$ cat src/rtl/decoder_proj_stream_if.sv
// Stream bundle between the user-project input pins and the decoder: input
// handshake, buffered output handshake and error counter access.
interface decoder_proj_stream_if #(
   parameter int IN_W     = 3,
   parameter int OUT_W    = 7,
   parameter int CHANNELS = 2
);
   logic                      in_valid;
   logic                      in_ready;
   logic [CHANNELS*IN_W-1:0]  in_code;
   logic [1:0]                in_mode;
   logic                      out_valid;
   logic                      out_ready;
   logic [CHANNELS*OUT_W-1:0] out_dec;
   logic [CHANNELS-1:0]       out_err;
   logic [7:0]                err_cnt;
   logic                      err_clr;

   modport slave (
      input  in_valid, in_code, in_mode, out_ready, err_clr,
      output in_ready, out_valid, out_dec, out_err, err_cnt
   );

   modport master (
      output in_valid, in_code, in_mode, out_ready, err_clr,
      input  in_ready, out_valid, out_dec, out_err, err_cnt
   );
endinterface

$ cat src/rtl/decoder_proj_stream.sv
// Multi-channel code decoder (one-hot / thermometer / active-low one-hot)
// with a 2-entry registered output buffer and a saturating error counter.
//
// state    | meaning
// ---------+-----------------------------------------------
// ST_EMPTY | no word buffered, out_valid low, outputs zero
// ST_ONE   | head holds one word, can accept and emit
// ST_FULL  | head and tail hold words, in_ready low
module decoder_proj_stream #(
   parameter int IN_W     = 3,
   parameter int OUT_W    = 7,
   parameter int CHANNELS = 2
) (
   input  logic                 clk,
   input  logic                 rst_n,
   decoder_proj_stream_if.slave bus
);
   typedef enum logic [1:0] {ST_EMPTY, ST_ONE, ST_FULL} state_t;

   state_t                    state_q, state_d;
   logic [CHANNELS*OUT_W-1:0] head_dec_q, head_dec_d;
   logic [CHANNELS*OUT_W-1:0] tail_dec_q, tail_dec_d;
   logic [CHANNELS-1:0]       head_err_q, head_err_d;
   logic [CHANNELS-1:0]       tail_err_q, tail_err_d;
   logic [7:0]                err_cnt_q, err_cnt_d;
   logic [CHANNELS*OUT_W-1:0] new_dec;
   logic [CHANNELS-1:0]       new_err;
   logic                      push, pop;

   always_comb begin
      logic [IN_W-1:0]  k;
      logic [OUT_W-1:0] word;
      new_dec = '0;
      new_err = '0;
      k       = '0;
      word    = '0;
      for (int c = 0; c < CHANNELS; c++) begin
         k = bus.in_code[c*IN_W +: IN_W];
         for (int b = 0; b < OUT_W; b++) begin
            case (bus.in_mode)
               2'd1:    word[b] = (b <= int'(k));
               2'd2:    word[b] = (int'(k) != b);
               default: word[b] = (int'(k) == b);
            endcase
         end
         // out-of-range codes force a flat word so thermometer mode cannot leak ones
         if (int'(k) >= OUT_W) begin
            word       = (bus.in_mode == 2'd2) ? '1 : '0;
            new_err[c] = 1'b1;
         end
         new_dec[c*OUT_W +: OUT_W] = word;
      end
   end

   assign push = bus.in_valid && (state_q != ST_FULL);
   assign pop  = (state_q != ST_EMPTY) && bus.out_ready;

   always_comb begin
      state_d    = state_q;
      head_dec_d = head_dec_q;
      head_err_d = head_err_q;
      tail_dec_d = tail_dec_q;
      tail_err_d = tail_err_q;
      case (state_q)
         ST_EMPTY: begin
            if (push) begin
               head_dec_d = new_dec;
               head_err_d = new_err;
               state_d    = ST_ONE;
            end
         end
         ST_ONE: begin
            if (push && pop) begin
               head_dec_d = new_dec;
               head_err_d = new_err;
            end else if (push) begin
               tail_dec_d = new_dec;
               tail_err_d = new_err;
               state_d    = ST_FULL;
            end else if (pop) begin
               head_dec_d = '0;
               head_err_d = '0;
               state_d    = ST_EMPTY;
            end
         end
         ST_FULL: begin
            if (pop) begin
               head_dec_d = tail_dec_q;
               head_err_d = tail_err_q;
               tail_dec_d = '0;
               tail_err_d = '0;
               state_d    = ST_ONE;
            end
         end
         default: begin
            state_d    = ST_EMPTY;
            head_dec_d = '0;
            head_err_d = '0;
            tail_dec_d = '0;
            tail_err_d = '0;
         end
      endcase
   end

   always_comb begin
      err_cnt_d = err_cnt_q;
      if (bus.err_clr) begin
         err_cnt_d = '0;
      end else if (push && (|new_err) && (err_cnt_q != 8'hFF)) begin
         err_cnt_d = err_cnt_q + 8'd1;
      end
   end

   always_ff @(posedge clk or negedge rst_n) begin
      if (!rst_n) begin
         state_q    <= ST_EMPTY;
         head_dec_q <= '0;
         head_err_q <= '0;
         tail_dec_q <= '0;
         tail_err_q <= '0;
         err_cnt_q  <= '0;
      end else begin
         state_q    <= state_d;
         head_dec_q <= head_dec_d;
         head_err_q <= head_err_d;
         tail_dec_q <= tail_dec_d;
         tail_err_q <= tail_err_d;
         err_cnt_q  <= err_cnt_d;
      end
   end

   assign bus.in_ready  = (state_q != ST_FULL);
   assign bus.out_valid = (state_q != ST_EMPTY);
   assign bus.out_dec   = head_dec_q;
   assign bus.out_err   = head_err_q;
   assign bus.err_cnt   = err_cnt_q;
endmodule

$ cat src/flat_wrapper.sv
// flat-port wrapper written by rule: the top's interface ports become plain ports
module decoder_proj_stream_flat 
#(
   parameter int IN_W     = 3,
   parameter int OUT_W    = 7,
   parameter int CHANNELS = 2
)
  (clk, rst_n, bus_in_valid, bus_in_code, bus_in_mode, bus_out_ready, bus_err_clr, bus_in_ready, bus_out_valid, bus_out_dec, bus_out_err, bus_err_cnt);
  decoder_proj_stream_if #(.IN_W(IN_W), .OUT_W(OUT_W), .CHANNELS(CHANNELS)) bus_i ();
  input  logic clk;
  input  logic rst_n;
  input wire logic [$bits(bus_i.in_valid)-1:0] bus_in_valid;
  input wire logic [$bits(bus_i.in_code)-1:0] bus_in_code;
  input wire logic [$bits(bus_i.in_mode)-1:0] bus_in_mode;
  input wire logic [$bits(bus_i.out_ready)-1:0] bus_out_ready;
  input wire logic [$bits(bus_i.err_clr)-1:0] bus_err_clr;
  output wire logic [$bits(bus_i.in_ready)-1:0] bus_in_ready;
  output wire logic [$bits(bus_i.out_valid)-1:0] bus_out_valid;
  output wire logic [$bits(bus_i.out_dec)-1:0] bus_out_dec;
  output wire logic [$bits(bus_i.out_err)-1:0] bus_out_err;
  output wire logic [$bits(bus_i.err_cnt)-1:0] bus_err_cnt;
  assign bus_i.in_valid = bus_in_valid;
  assign bus_i.in_code = bus_in_code;
  assign bus_i.in_mode = bus_in_mode;
  assign bus_i.out_ready = bus_out_ready;
  assign bus_i.err_clr = bus_err_clr;
  assign bus_in_ready = bus_i.in_ready;
  assign bus_out_valid = bus_i.out_valid;
  assign bus_out_dec = bus_i.out_dec;
  assign bus_out_err = bus_i.out_err;
  assign bus_err_cnt = bus_i.err_cnt;
  decoder_proj_stream #(.IN_W(IN_W), .OUT_W(OUT_W), .CHANNELS(CHANNELS)) u_core (.clk(clk), .rst_n(rst_n), .bus(bus_i));
endmodule
$ cat config.mk
export PLATFORM = asap7
export DESIGN_NAME = decoder_proj_stream_flat
export DESIGN_NICKNAME = d
export VERILOG_FILES = /design/src/rtl/decoder_proj_stream_if.sv /design/src/rtl/decoder_proj_stream.sv /design/src/flat_wrapper.sv
export SDC_FILE = /design/constraint.sdc
export NUM_CORES = 1
export LEC_CHECK = 0
export BUFFER_PORTS_ARGS = -buffer_cell BUFx2_ASAP7_75t_R
export CAP_MARGIN = 5
export CORE_ASPECT_RATIO = 0.5
export CORE_UTILIZATION = 55
export CORNER = BC
export DETAILED_ROUTE_END_ITERATION = 16
export PLACE_DENSITY = 0.78
export SLEW_MARGIN = 20
export SYNTH_ARGS = -nofsm -noshare
export SYNTH_HDL_FRONTEND = slang
export SYNTH_SLANG_ARGS = --single-unit
$ cat constraint.sdc
# times in ps, capacitances in fF
create_clock -name clk -period 220 [get_ports clk]
set_input_delay 22 -clock clk [delete_from_list [all_inputs] [get_ports clk]]
set_output_delay 22 -clock clk [all_outputs]
set_load 3 [all_outputs]
==> results of run 1 <==
## cells in the mapped netlist, drive strengths merged
library cell	instances
AO22	13
AO21	18
OAI22	3
AND4	4
TIEHI	1
OR5	1
AOI221	3
AO32	7
AOI21	9
NAND2	15
OR4	5
OA211	7
AOI211	2
XNOR2	5
AND3	20
OR2	5
AND2	10
BUF	17
NOR3	1
AO221	12
NOR2	6
NAND3	2
OAI21	6
DFFASRHQN	42
OR3	15
OA21	15
INV	52
## placed cells by master, fill, tap and decap left out, drive strengths merged, types with 6 or more instances in the layout
cell        n
DFFASRHQN  42
OAI21       6
AOI21       9
AND3       20
OR3        15
OA21       15
NOR2        6
AO32        7
OA211       7
INV        55
AND2       10
TIEHI      42
NAND2      15
AO221      12
BUF        58
AO21       18
AO22       13
## metal layers
layer  vias up  global-route usage [%]  part of all wire, %
M1        1163                       -                    -
M2        1747                    22.7                   38
M3         228                    17.7                   48
M4          26                    2.93                   11
M5           0                    1.86                  2.0
M6           0                       0                    0
M7           -                       0                    0
## cells by family (layout without fill, tap and decap cells)
logic type      after synthesis  in the layout
compound gates               95             95
simple gates                 84             84
other cells                   1             42
xor+xnor                      5              5
buf+inv                      69            113
flops                        42             42
## timing repair
item                       in CTS  in global routing
setup buffers                   0                  4
hold endpoints to repair        2                  0
setup endpoints to repair       0                  1
hold buffers                    2                  0
## area by class of cell
| class | instances | area, µm² |
|---|---|---|
| inverters | 52 | 2.32 |
| repair buffers | 53 | 4.05 |
| flip-flops and latches | 42 | 15.9 |
| tie cells | 42 | 1.84 |
| well taps | 42 | 1.22 |
| fillers | 378 | 21.8 |
| multi-input cells | 184 | 20.0 |
| clock buffers | 5 | 0.510 |
| clock inverters | 3 | 0.248 |
## flip-flops by register name (all words and copies together), names as in the netlist
name                cells
u_core.tail_err_q       2
u_core.tail_dec_q      14
u_core.bus.out_err      2
u_core.state_q          2
u_core.bus.out_dec     14
u_core.bus.err_cnt      8
## where the power goes
| group | internal [mW] | switching, mW |
|---|---|---|
| Combinational | 0.166 | 0.224 |
| Clock | 0.0634 | 0.105 |
| Sequential | 0.308 | 0.0345 |
## path summary, 6_finish.rpt
kind                                  startpoint                endpoint  slack [ps]
max                            u_core.state_q[1]            bus_in_ready          13
min                                        rst_n   u_core.bus.out_err[1]        -0.8
max reg2reg                    u_core.state_q[0]  u_core.bus.out_dec[10]          13
min reg2reg                u_core.bus.out_dec[6]   u_core.bus.out_dec[6]          40
max in group asynchronous                  rst_n  u_core.bus.out_dec[10]         187
min in group clk                  bus_in_code[2]    u_core.tail_err_q[0]           4
## worst reg2reg max path, stage by stage, from the launching register on
cell         delay (ps)
DFFASRHQNx1          57
BUFx3                24
NAND2x1               7
OA211x2              29
AOI21x1              17
BUFx3                23
AND3x1               21
AO221x1              15
==> run_results.csv, run 1 <==
group,metric,value,unit
status,failed_checks,"hold timing",
worst_setup_path,crit_chain,"INVx1 -> AND2x2 -> BUFx3 -> INVx1 -> BUFx2",
global_routing,grt_pass1_wl,1370,µm
worst_setup_path,cpPeakStageDelay,47,ps
layout,final_cell_area,46.2,µm²
clocking,cts_tree,"done",
route,vias_per_cell,7.48,
global_routing,first_global_vias,2828,
timing,setup-violations-final,0,
placement,placed_area,44.9,µm²
timing,max_clock_freq,4.83,GHz
worst_setup_path,critPathArrivalTime,185,ps
die,die_h,8.01,µm
job,drv_cap,0,
worst_setup_path,worstPathMaxFanout,15,
die,io_pins,39,
route,wl_per_cell,1.98,µm
timing,setup_tns,0,ps
logic_synthesis,ys_warn_count,1,
route,wl_m4,94,µm
timing,rsz0062_at_grt,"false",
clocking,cts_buffer_depth,2,
layout,nets,393,
logic_synthesis,syn-instance-count,296,
timing,fin_hold_ws,-0.776,ps
timing,tightest_slew,145,ps
clocking,clk_latency,44,ps
timing,min_period,207,ps
power_and_ir_drop,peakVddDrop,6680,µV
timing,relSlewSlack,54.6,%
logic_synthesis,netlist.area_leader.share,40.1,%
die,initial_core_util,58.4,%
timing,slew_violations,0,
die,core,68.0,µm²
placement,post-dp-hpwl,612,µm
route,drtIter0Drc,124,
worst_setup_path,critPathLaunchType,"flop",
layout,stdcell_count,423,
die,die_x,14.0,µm
layout,antenna_cells,0,
layout,final_util,67.9,%
placement,portBuffers,38,
worst_setup_path,path_delay_family,"buffers and inverters",
global_routing,gr-total-overflow,0,
timing,finalHoldViolations,3,
global_routing,grt.total_usage,9.21,%
worst_setup_path,cp.depth,5,
worst_setup_path,setup.worst_path.end_class,"primary output",
power_and_ir_drop,design_power_total,0.900,mW
logic_synthesis,post_synth_and_or_nand_nor_area_fraction,19.8,%
worst_setup_path,reg2regPathDepth,7,
worst_setup_path,crit_type,"reg2out",
clocking,cts_num_sinks,42,
route,wl_m3,405,µm
logic_synthesis,synth_compound_area_share,28.6,%
timing,final.period_utilization,94.0,%
clocking,postCtsResizedCells,0,
logic_synthesis,synth_comb_area_leader,"compound AO/OA/AOI/OAI gates",
power_and_ir_drop,p_leak,21.3,nW
logic_synthesis,synth_fa_ha_area_share,0,%
logic_synthesis,synth_xor_area_share,2.06,%
layout,drive_gt1_share,28.3,%
logic_synthesis,synth_seq_cells,42,
route,dr.pass1.iters,4,
worst_setup_path,path_buf_inv,4,
logic_synthesis,seq_area_frac_synth,40.1,%
worst_setup_path,slowest_stage,"DFFASRHQNx1",
power_and_ir_drop,power-per-cell-area,19500,nW/µm²
route,vias,3164,
placement,placed_cells,409,
logic_synthesis,synth.avg_cell_area,0.134,µm²
clocking,cts_root_buf,"BUFx4",
clocking,cts_max_level,2,
die,placementRows,21,
logic_synthesis,synth_cell_type_count,34,
placement,gp_congestion,0.545,
clocking,clkSlewWorstSetupHoldPaths,21,ps
status,outcome,"finished with violations",
timing,fin_ws,13.1,ps
worst_hold_path,hold_path.class,"in2async",
logic_synthesis,yosysTopAreaCell,"DFFASRHQNx1",
worst_setup_path,crit_path_frequent_cell,"INVx1",
logic_synthesis,syn-cell-area,39.7,µm²
global_routing,grt_start_max_net_pins,43,
worst_setup_path,critPathRequiredTime,198,ps
route,routed_wl,839,µm
die,dieArea,112,µm²
layout,areaGrowthSynthToFinish,16.3,%
route,drc_errors,0,
logic_synthesis,synth.area.top_cells,"DFFASRHQNx1 (40%), INVx1 (5.4%), AO22x1 (4.3%)",
route,wl_m2,321,µm
clocking,cts_buffers,5,
route,final_antenna_net_count,0,
placement,post-place-ws,24.6,ps
timing,final.setup_skew,3.48,ps
No activity file was read; power rests on OpenSTA's default activity.
==> run 2, diff against run 1 <==
--- a/config.mk
+++ b/config.mk
@@ -5,13 +5,14 @@
 export SDC_FILE = /design/constraint.sdc
 export NUM_CORES = 1
 export LEC_CHECK = 0
+export ABC_AREA = 1
 export BUFFER_PORTS_ARGS = -buffer_cell BUFx2_ASAP7_75t_R
 export CAP_MARGIN = 5
 export CORE_ASPECT_RATIO = 0.5
 export CORE_UTILIZATION = 55
 export CORNER = BC
 export DETAILED_ROUTE_END_ITERATION = 16
-export PLACE_DENSITY = 0.78
+export PLACE_DENSITY = 0.77
 export SLEW_MARGIN = 20
 export SYNTH_ARGS = -nofsm -noshare
 export SYNTH_HDL_FRONTEND = slang
==> run 2 against run 1 <==
  * Synthesized cell count is 13% higher
  * Worst hold slack lost 1.4 ps
  * Flip-flop and latch count did not move
  * The flow still finishes with violations (hold timing)
  * Via count is 4.4% lower
  * Largest cell class unchanged
  * Total power grew 44%
  * Combinational power increased by 83%
  * Core utilization decreased by 2.0 points
==> run_results.csv, run 2 <==
group,metric,value,unit
timing,rsz0062_at_grt,"false",
placement,post-place-ws,28.4,ps
route,wl_m2,298,µm
worst_setup_path,critPathLaunch,"u_core.state_q[0]",
die,placementRows,22,
clocking,cts_root_buf,"BUFx4",
worst_hold_path,hold_path.class,"in2async",
route,routed_wl,756,µm
die,io_pins,39,
worst_setup_path,critPathArrivalTime,189,ps
timing,slew_violations,0,
status,outcome,"finished with violations",
logic_synthesis,synth.avg_cell_area,0.130,µm²
layout,nets,424,
timing,fin_ws,9.17,ps
global_routing,first_global_vias,2691,
worst_setup_path,slowest_stage,"DFFASRHQNx1",
clocking,cts_buffer_depth,2,
job,drv_cap,0,
worst_setup_path,cpPeakStageDelay,61,ps
clocking,clkSlewWorstSetupHoldPaths,20,ps
logic_synthesis,synth_ff_type,"DFFASRHQNx1",
worst_setup_path,critPathLaunchType,"flop",
layout,n_fill_cell,419,
route,wl_per_cell,1.66,µm
logic_synthesis,yosysTopAreaCell,"DFFASRHQNx1",
timing,final.period_utilization,95.8,%
route,vias,3025,
logic_synthesis,ys_warn_count,1,
route,drc_errors,0,
worst_setup_path,critPathRequiredTime,198,ps
worst_setup_path,r2r_start,"u_core.state_q[0]",
clocking,clk_latency,43,ps
logic_synthesis,syn-cell-area,43.3,µm²
route,final_antenna_net_count,0,
worst_setup_path,reg2regPathDepth,7,
layout,antenna_cells,0,
die,dieArea,120,µm²
logic_synthesis,netlist.area_leader.share,36.8,%
placement,gp_congestion,0.584,
layout,final_common_cell,"NOR2x1",
clocking,cts_max_level,2,
worst_setup_path,crit_type,"reg2out",
logic_synthesis,async_flop_share,100,%
route,drtIter0Drc,29,
timing,finalHoldViolations,2,
route,wl_m3,352,µm
logic_synthesis,seq_area_frac_synth,36.8,%
timing,min_period,211,ps
power_and_ir_drop,peakVddDrop,12600,µV
timing,setup_tns,0,ps
worst_setup_path,crit_chain,"INVx3 -> NOR2x1 -> INVx2 -> BUFx2",
global_routing,grt.total_usage,8.07,%
timing,max_clock_freq,4.74,GHz
global_routing,gr-total-overflow,0,
die,core,74.1,µm²
layout,areaGrowthSynthToFinish,12.9,%
route,dr.pass1.iters,2,
layout,drive_gt1_share,24.0,%
layout,final_cell_area,48.9,µm²
status,failed_checks,"hold timing",
logic_synthesis,synth_cell_type_count,31,
die,initial_core_util,58.4,%
logic_synthesis,syn-instance-count,334,
logic_synthesis,synth_commonest_cells,"NOR2x1 (57), DFFASRHQNx1 (42), INVx1 (42)",
global_routing,grt_pass1_wl,1260,µm
timing,final.setup_skew,2.65,ps
timing,fin_hold_ws,-2.19,ps
power_and_ir_drop,p_leak,22.9,nW
placement,placed_area,47.7,µm²
placement,post-dp-hpwl,588,µm
timing,relSlewSlack,55.1,%
route,vias_per_cell,6.63,
worst_setup_path,reg2reg_slack,23,ps
power_and_ir_drop,power-per-cell-area,26600,nW/µm²
timing,tightest_slew,144,ps
placement,portBuffers,38,
timing,setup-violations-final,0,
worst_setup_path,setup.worst_path.end_class,"primary output",
worst_setup_path,r2r-end,"u_core.tail_dec_q[9]",
route,wl_m4,83,µm
worst_setup_path,crit_path_end,"bus_in_ready",
die,die_x,14.5,µm
logic_synthesis,synth.area.top_cells,"DFFASRHQNx1 (37%), NOR2x1 (12%), OAI21x1 (8.9%)",
clocking,cts_buffers,5,
clocking,cts_tree,"done",
layout,final_cell_mix,"NOR2x1 (57), BUFx2 (42), DFFASRHQNx1 (42), TIEHIx1 (42), INVx1 (41)",
global_routing,grt_start_max_net_pins,43,
worst_setup_path,worstPathMaxFanout,18,
logic_synthesis,synth_seq_cells,42,
die,die_h,8.27,µm
logic_synthesis,yosysMostFrequentCell,"NOR2x1",
clocking,cts_num_sinks,42,
-- run 2: layout make-up --
class	instances	area, µm²	area share (%)
clock inverter	3	0.292	0.597
inverter	50	2.38	4.86
multi-input combinational	225	23.3	47.6
tie	42	1.84	3.76
tap	44	1.28	2.63
timing repair buffer	45	3.38	6.92
sequential	42	15.9	32.6
clock buffer	5	0.510	1.04
-- run 2: through the flow --
step           util, %  std cells  total power, mW
6_report          65.9        456             1.30
4_1_cts           65.9        456             1.30
2_1_floorplan        -        375             1.03
3_3_place_gp      64.4        444             1.12
5_1_grt           65.9        456             1.34
3_5_place_dp      64.4        444             1.13
-- run 2: cells by family (layout without fill, tap and decap cells) --
group | count (synthesis) | in the layout | synth area share (%)
AO/OA/AOI/OAI | 97 | 97 | 24.9
XOR/XNOR | 6 | 6 | 2.22
buffers and inverters | 66 | 103 | 9.37
flip-flops | 42 | 42 | 36.8
other | 1 | 42 | 0.101
AND/OR/NAND/NOR | 122 | 122 | 26.6
-- run 2: critical path, delay by kind of cell (launching register included) --
kind / cells / cell delay, ps
buffers and inverters: 3 / 67
and+or+nand+nor: 1 / 14
DFF: 1 / 61
-- run 2: how the worst min path moves through the flow --
stage | startpoint | endpoint | slack [ps] | cells past startpoint
4_1_cts | rst_n | u_core.bus.err_cnt[5] | 3 | 1
5_1_grt | rst_n | u_core.bus.err_cnt[5] | 3 | 1
6_report | rst_n | u_core.bus.err_cnt[5] | -2 | 1
3_5_place_dp | bus_err_clr | u_core.bus.err_cnt[7] | 33 | 2
2_1_floorplan | rst_n | u_core.bus.err_cnt[0] | 5 | 0
3_3_place_gp | bus_err_clr | u_core.bus.err_cnt[7] | 32 | 2
-- run 2: what timing repair did --
item,in CTS,in global routing
hold endpoints to repair,4,0
gates resized for setup,1,0
endpoints found under the setup margin,1,0
setup buffers,0,0
hold buffers,4,0
-- run 2: metal layers --
metal | up-vias | share of wire (%) | GRT usage [%]
M7 | - | 0 | 0
M6 | 0 | 0 | 0
M5 | 0 | 2.8 | 2.16
M4 | 23 | 11 | 2.35
M3 | 171 | 47 | 14.7
M2 | 1658 | 39 | 20.3
M1 | 1173 | - | -
-- run 2: power by group --
part / internal (mW) / switching (mW) / leakage [nW]
Combinational: 0.269 / 0.443 / 17.7
Sequential: 0.361 / 0.0505 / 4.50
Clock: 0.0652 / 0.109 / 0.609
==> run 3, diff against run 2 <==
--- a/config.mk
+++ b/config.mk
@@ -9,10 +9,10 @@
 export BUFFER_PORTS_ARGS = -buffer_cell BUFx2_ASAP7_75t_R
 export CAP_MARGIN = 5
 export CORE_ASPECT_RATIO = 0.5
-export CORE_UTILIZATION = 55
+export CORE_UTILIZATION = 59
 export CORNER = BC
 export DETAILED_ROUTE_END_ITERATION = 16
-export PLACE_DENSITY = 0.77
+export PLACE_DENSITY = 0.82
 export SLEW_MARGIN = 20
 export SYNTH_ARGS = -nofsm -noshare
 export SYNTH_HDL_FRONTEND = slang
==> constraint.sdc (replaced) <==
# times in ps, capacitances in fF
create_clock -name clk -period 240 [get_ports clk]
set_input_delay 24 -clock clk [delete_from_list [all_inputs] [get_ports clk]]
set_output_delay 24 -clock clk [all_outputs]
set_load 3 [all_outputs]
==> run 3 against run 2 <==
  * The run now ends clean
  * Combinational power decreased by 8.8%
  * Sequential share of layout area about the same
  * Clock power is 2% higher
  * Count of clock-buffer cells in the layout is 1 higher
  * Non-clock buffer count is 2 lower
  * Total power down 7.2%
  * Global-route usage is 0.061 points higher
  * Clock skew up 0.22 ps
  * Critical path type unchanged
  * Critical endpoint unchanged
  * Largest cell class unchanged
  * Highest routed layer unchanged
==> run_results.csv, run 3 (synthesized netlist as in run 2, its figures left out) <==
group,metric,value,unit
clocking,cts_buffers,5,
timing,max_clock_freq,4.31,GHz
die,initial_core_util,60.5,%
worst_setup_path,cpPeakStageDelay,61,ps
clocking,cts_buffer_depth,2,
timing,setup-violations-final,0,
status,outcome,"completed",
timing,finalHoldViolations,0,
layout,final_cell_mix,"NOR2x1 (57), INVx1 (42), DFFASRHQNx1 (42), TIEHIx1 (42), BUFx2 (41)",
worst_setup_path,setup.worst_path.end_class,"primary output",
layout,n_fill_cell,375,
global_routing,first_global_vias,2740,
die,placementRows,22,
worst_setup_path,reg2regPathDepth,6,
worst_setup_path,reg2reg_slack,40,ps
timing,final.setup_skew,2.87,ps
clocking,cts_max_level,2,
route,vias,2947,
layout,antenna_cells,0,
layout,seq_area,15.9,µm²
timing,fin_ws,7.92,ps
route,drtIter0Drc,45,
layout,multiInputGateArea,23.3,µm²
placement,portBuffers,38,
clocking,cts_tree,"done",
timing,setup_tns,0,ps
timing,tightest_slew,144,ps
placement,placed_area,47.7,µm²
worst_setup_path,worstPathMaxFanout,18,
route,routed_wl,720,µm
clocking,cts_root_buf,"BUFx4",
job,drv_cap,0,
route,drc_errors,0,
worst_setup_path,r2r_start,"u_core.state_q[1]",
die,dieArea,114,µm²
layout,nets,422,
placement,gp_congestion,0.583,
route,vias_per_cell,6.49,
worst_setup_path,crit_chain,"INVx3 -> NOR2x1 -> INVx1 -> BUFx2",
die,io_pins,39,
worst_setup_path,critPathArrivalTime,208,ps
worst_setup_path,r2r-end,"u_core.bus.out_dec[3]",
global_routing,grt_pass1_wl,1230,µm
power_and_ir_drop,p_leak,22.8,nW
die,core,71.5,µm²
placement,post-dp-hpwl,567,µm
layout,final_cell_area,48.8,µm²
worst_setup_path,critPathRequiredTime,216,ps
timing,min_period,232,ps
route,wl_m4,95,µm
route,dr.pass1.iters,3,
power_and_ir_drop,power-per-cell-area,24700,nW/µm²
route,final_antenna_net_count,0,
timing,slew_violations,0,
power_and_ir_drop,peakVddDrop,9980,µV
die,die_h,8.06,µm
route,wl_per_cell,1.59,µm
clocking,clk_latency,42,ps
timing,rsz0062_at_grt,"false",
timing,relSlewSlack,55.1,%
clocking,cts_setup_buffers,0,
layout,areaGrowthSynthToFinish,12.8,%
worst_setup_path,critPathLaunchType,"flop",
placement,post-place-ws,49.3,ps
layout,drive_gt1_share,23.4,%
route,wl_m3,332,µm
timing,final.period_utilization,96.7,%
power_and_ir_drop,design_power_total,1.20,mW
global_routing,gr-total-overflow,0,
route,wl_m2,278,µm
global_routing,grt.total_usage,8.13,%
clocking,clkSlewWorstSetupHoldPaths,20,ps
layout,final_common_cell,"NOR2x1",
worst_setup_path,crit_type,"reg2out",
die,die_x,14.1,µm
clocking,cts_num_sinks,42,
worst_hold_path,hold_path.class,"in2async",
worst_setup_path,slowest_stage,"DFFASRHQNx1",
global_routing,grt_start_max_net_pins,43,
## run 3: cell count changes in the layout (fill, tap and decap cells not counted), sizes merged
cell / change
INV: -1
BUF: -1
## run 3: power by group
group          switching (mW)  internal (mW)  leakage [nW]  total [mW]
Clock                  0.0933         0.0842         0.756       0.178
Sequential             0.0461          0.331          4.50       0.377
Combinational           0.403          0.246          17.6       0.649
## run 3: area by class of cell
class	count	share of cell area [%]
multi-input combinational	225	47.6
sequential	42	32.6
timing repair buffer	43	6.60
inverter	50	4.84
tie	42	3.76
tap	44	2.63
clock buffer	6	1.52
clock inverter	2	0.388
## run 3: worst max path at each step
stage                            from                    to  cells after the start
floorplan           u_core.state_q[0]  u_core.tail_dec_q[7]                      8
global placement    u_core.state_q[0]  u_core.tail_dec_q[8]                      7
detailed placement  u_core.state_q[0]  u_core.tail_dec_q[8]                      7
CTS                 u_core.state_q[0]          bus_in_ready                      4
global route        u_core.state_q[0]          bus_in_ready                      4
finish              u_core.state_q[0]          bus_in_ready                      4
## run 3: what timing repair did
item / in CTS / in global routing
endpoints found under the hold margin: 3 / 0
endpoints found under the setup margin: 0 / 0
resized for setup: 0 / 0
hold buffers: 3 / 0
## run 3: metrics by stage
stage	util, %	std cells	hold slack (ps)
after detailed placement	66.6	443	35.2
final	68.2	454	1.01
after floorplan	-	375	7.10
after CTS	68.2	454	2.47
after global placement	66.6	443	34.4
after global routing	68.2	454	3.16
## run 3: worst max-delay path, delay by kind of cell, from the launching register on
kind	cells	cell delay [ps]
and+or+nand+nor	1	11
DFF	1	61
buffers and inverters	3	90
## run 3: layer usage
layer / track usage, % / vias up / share of wire (%)
M7: 0 / - / 0
M1: - / 1169 / -
M3: 15.3 / 164 / 46
M4: 2.69 / 17 / 13
M5: 1.52 / 0 / 1.9
M2: 20.3 / 1597 / 39
M6: 0 / 0 / 0
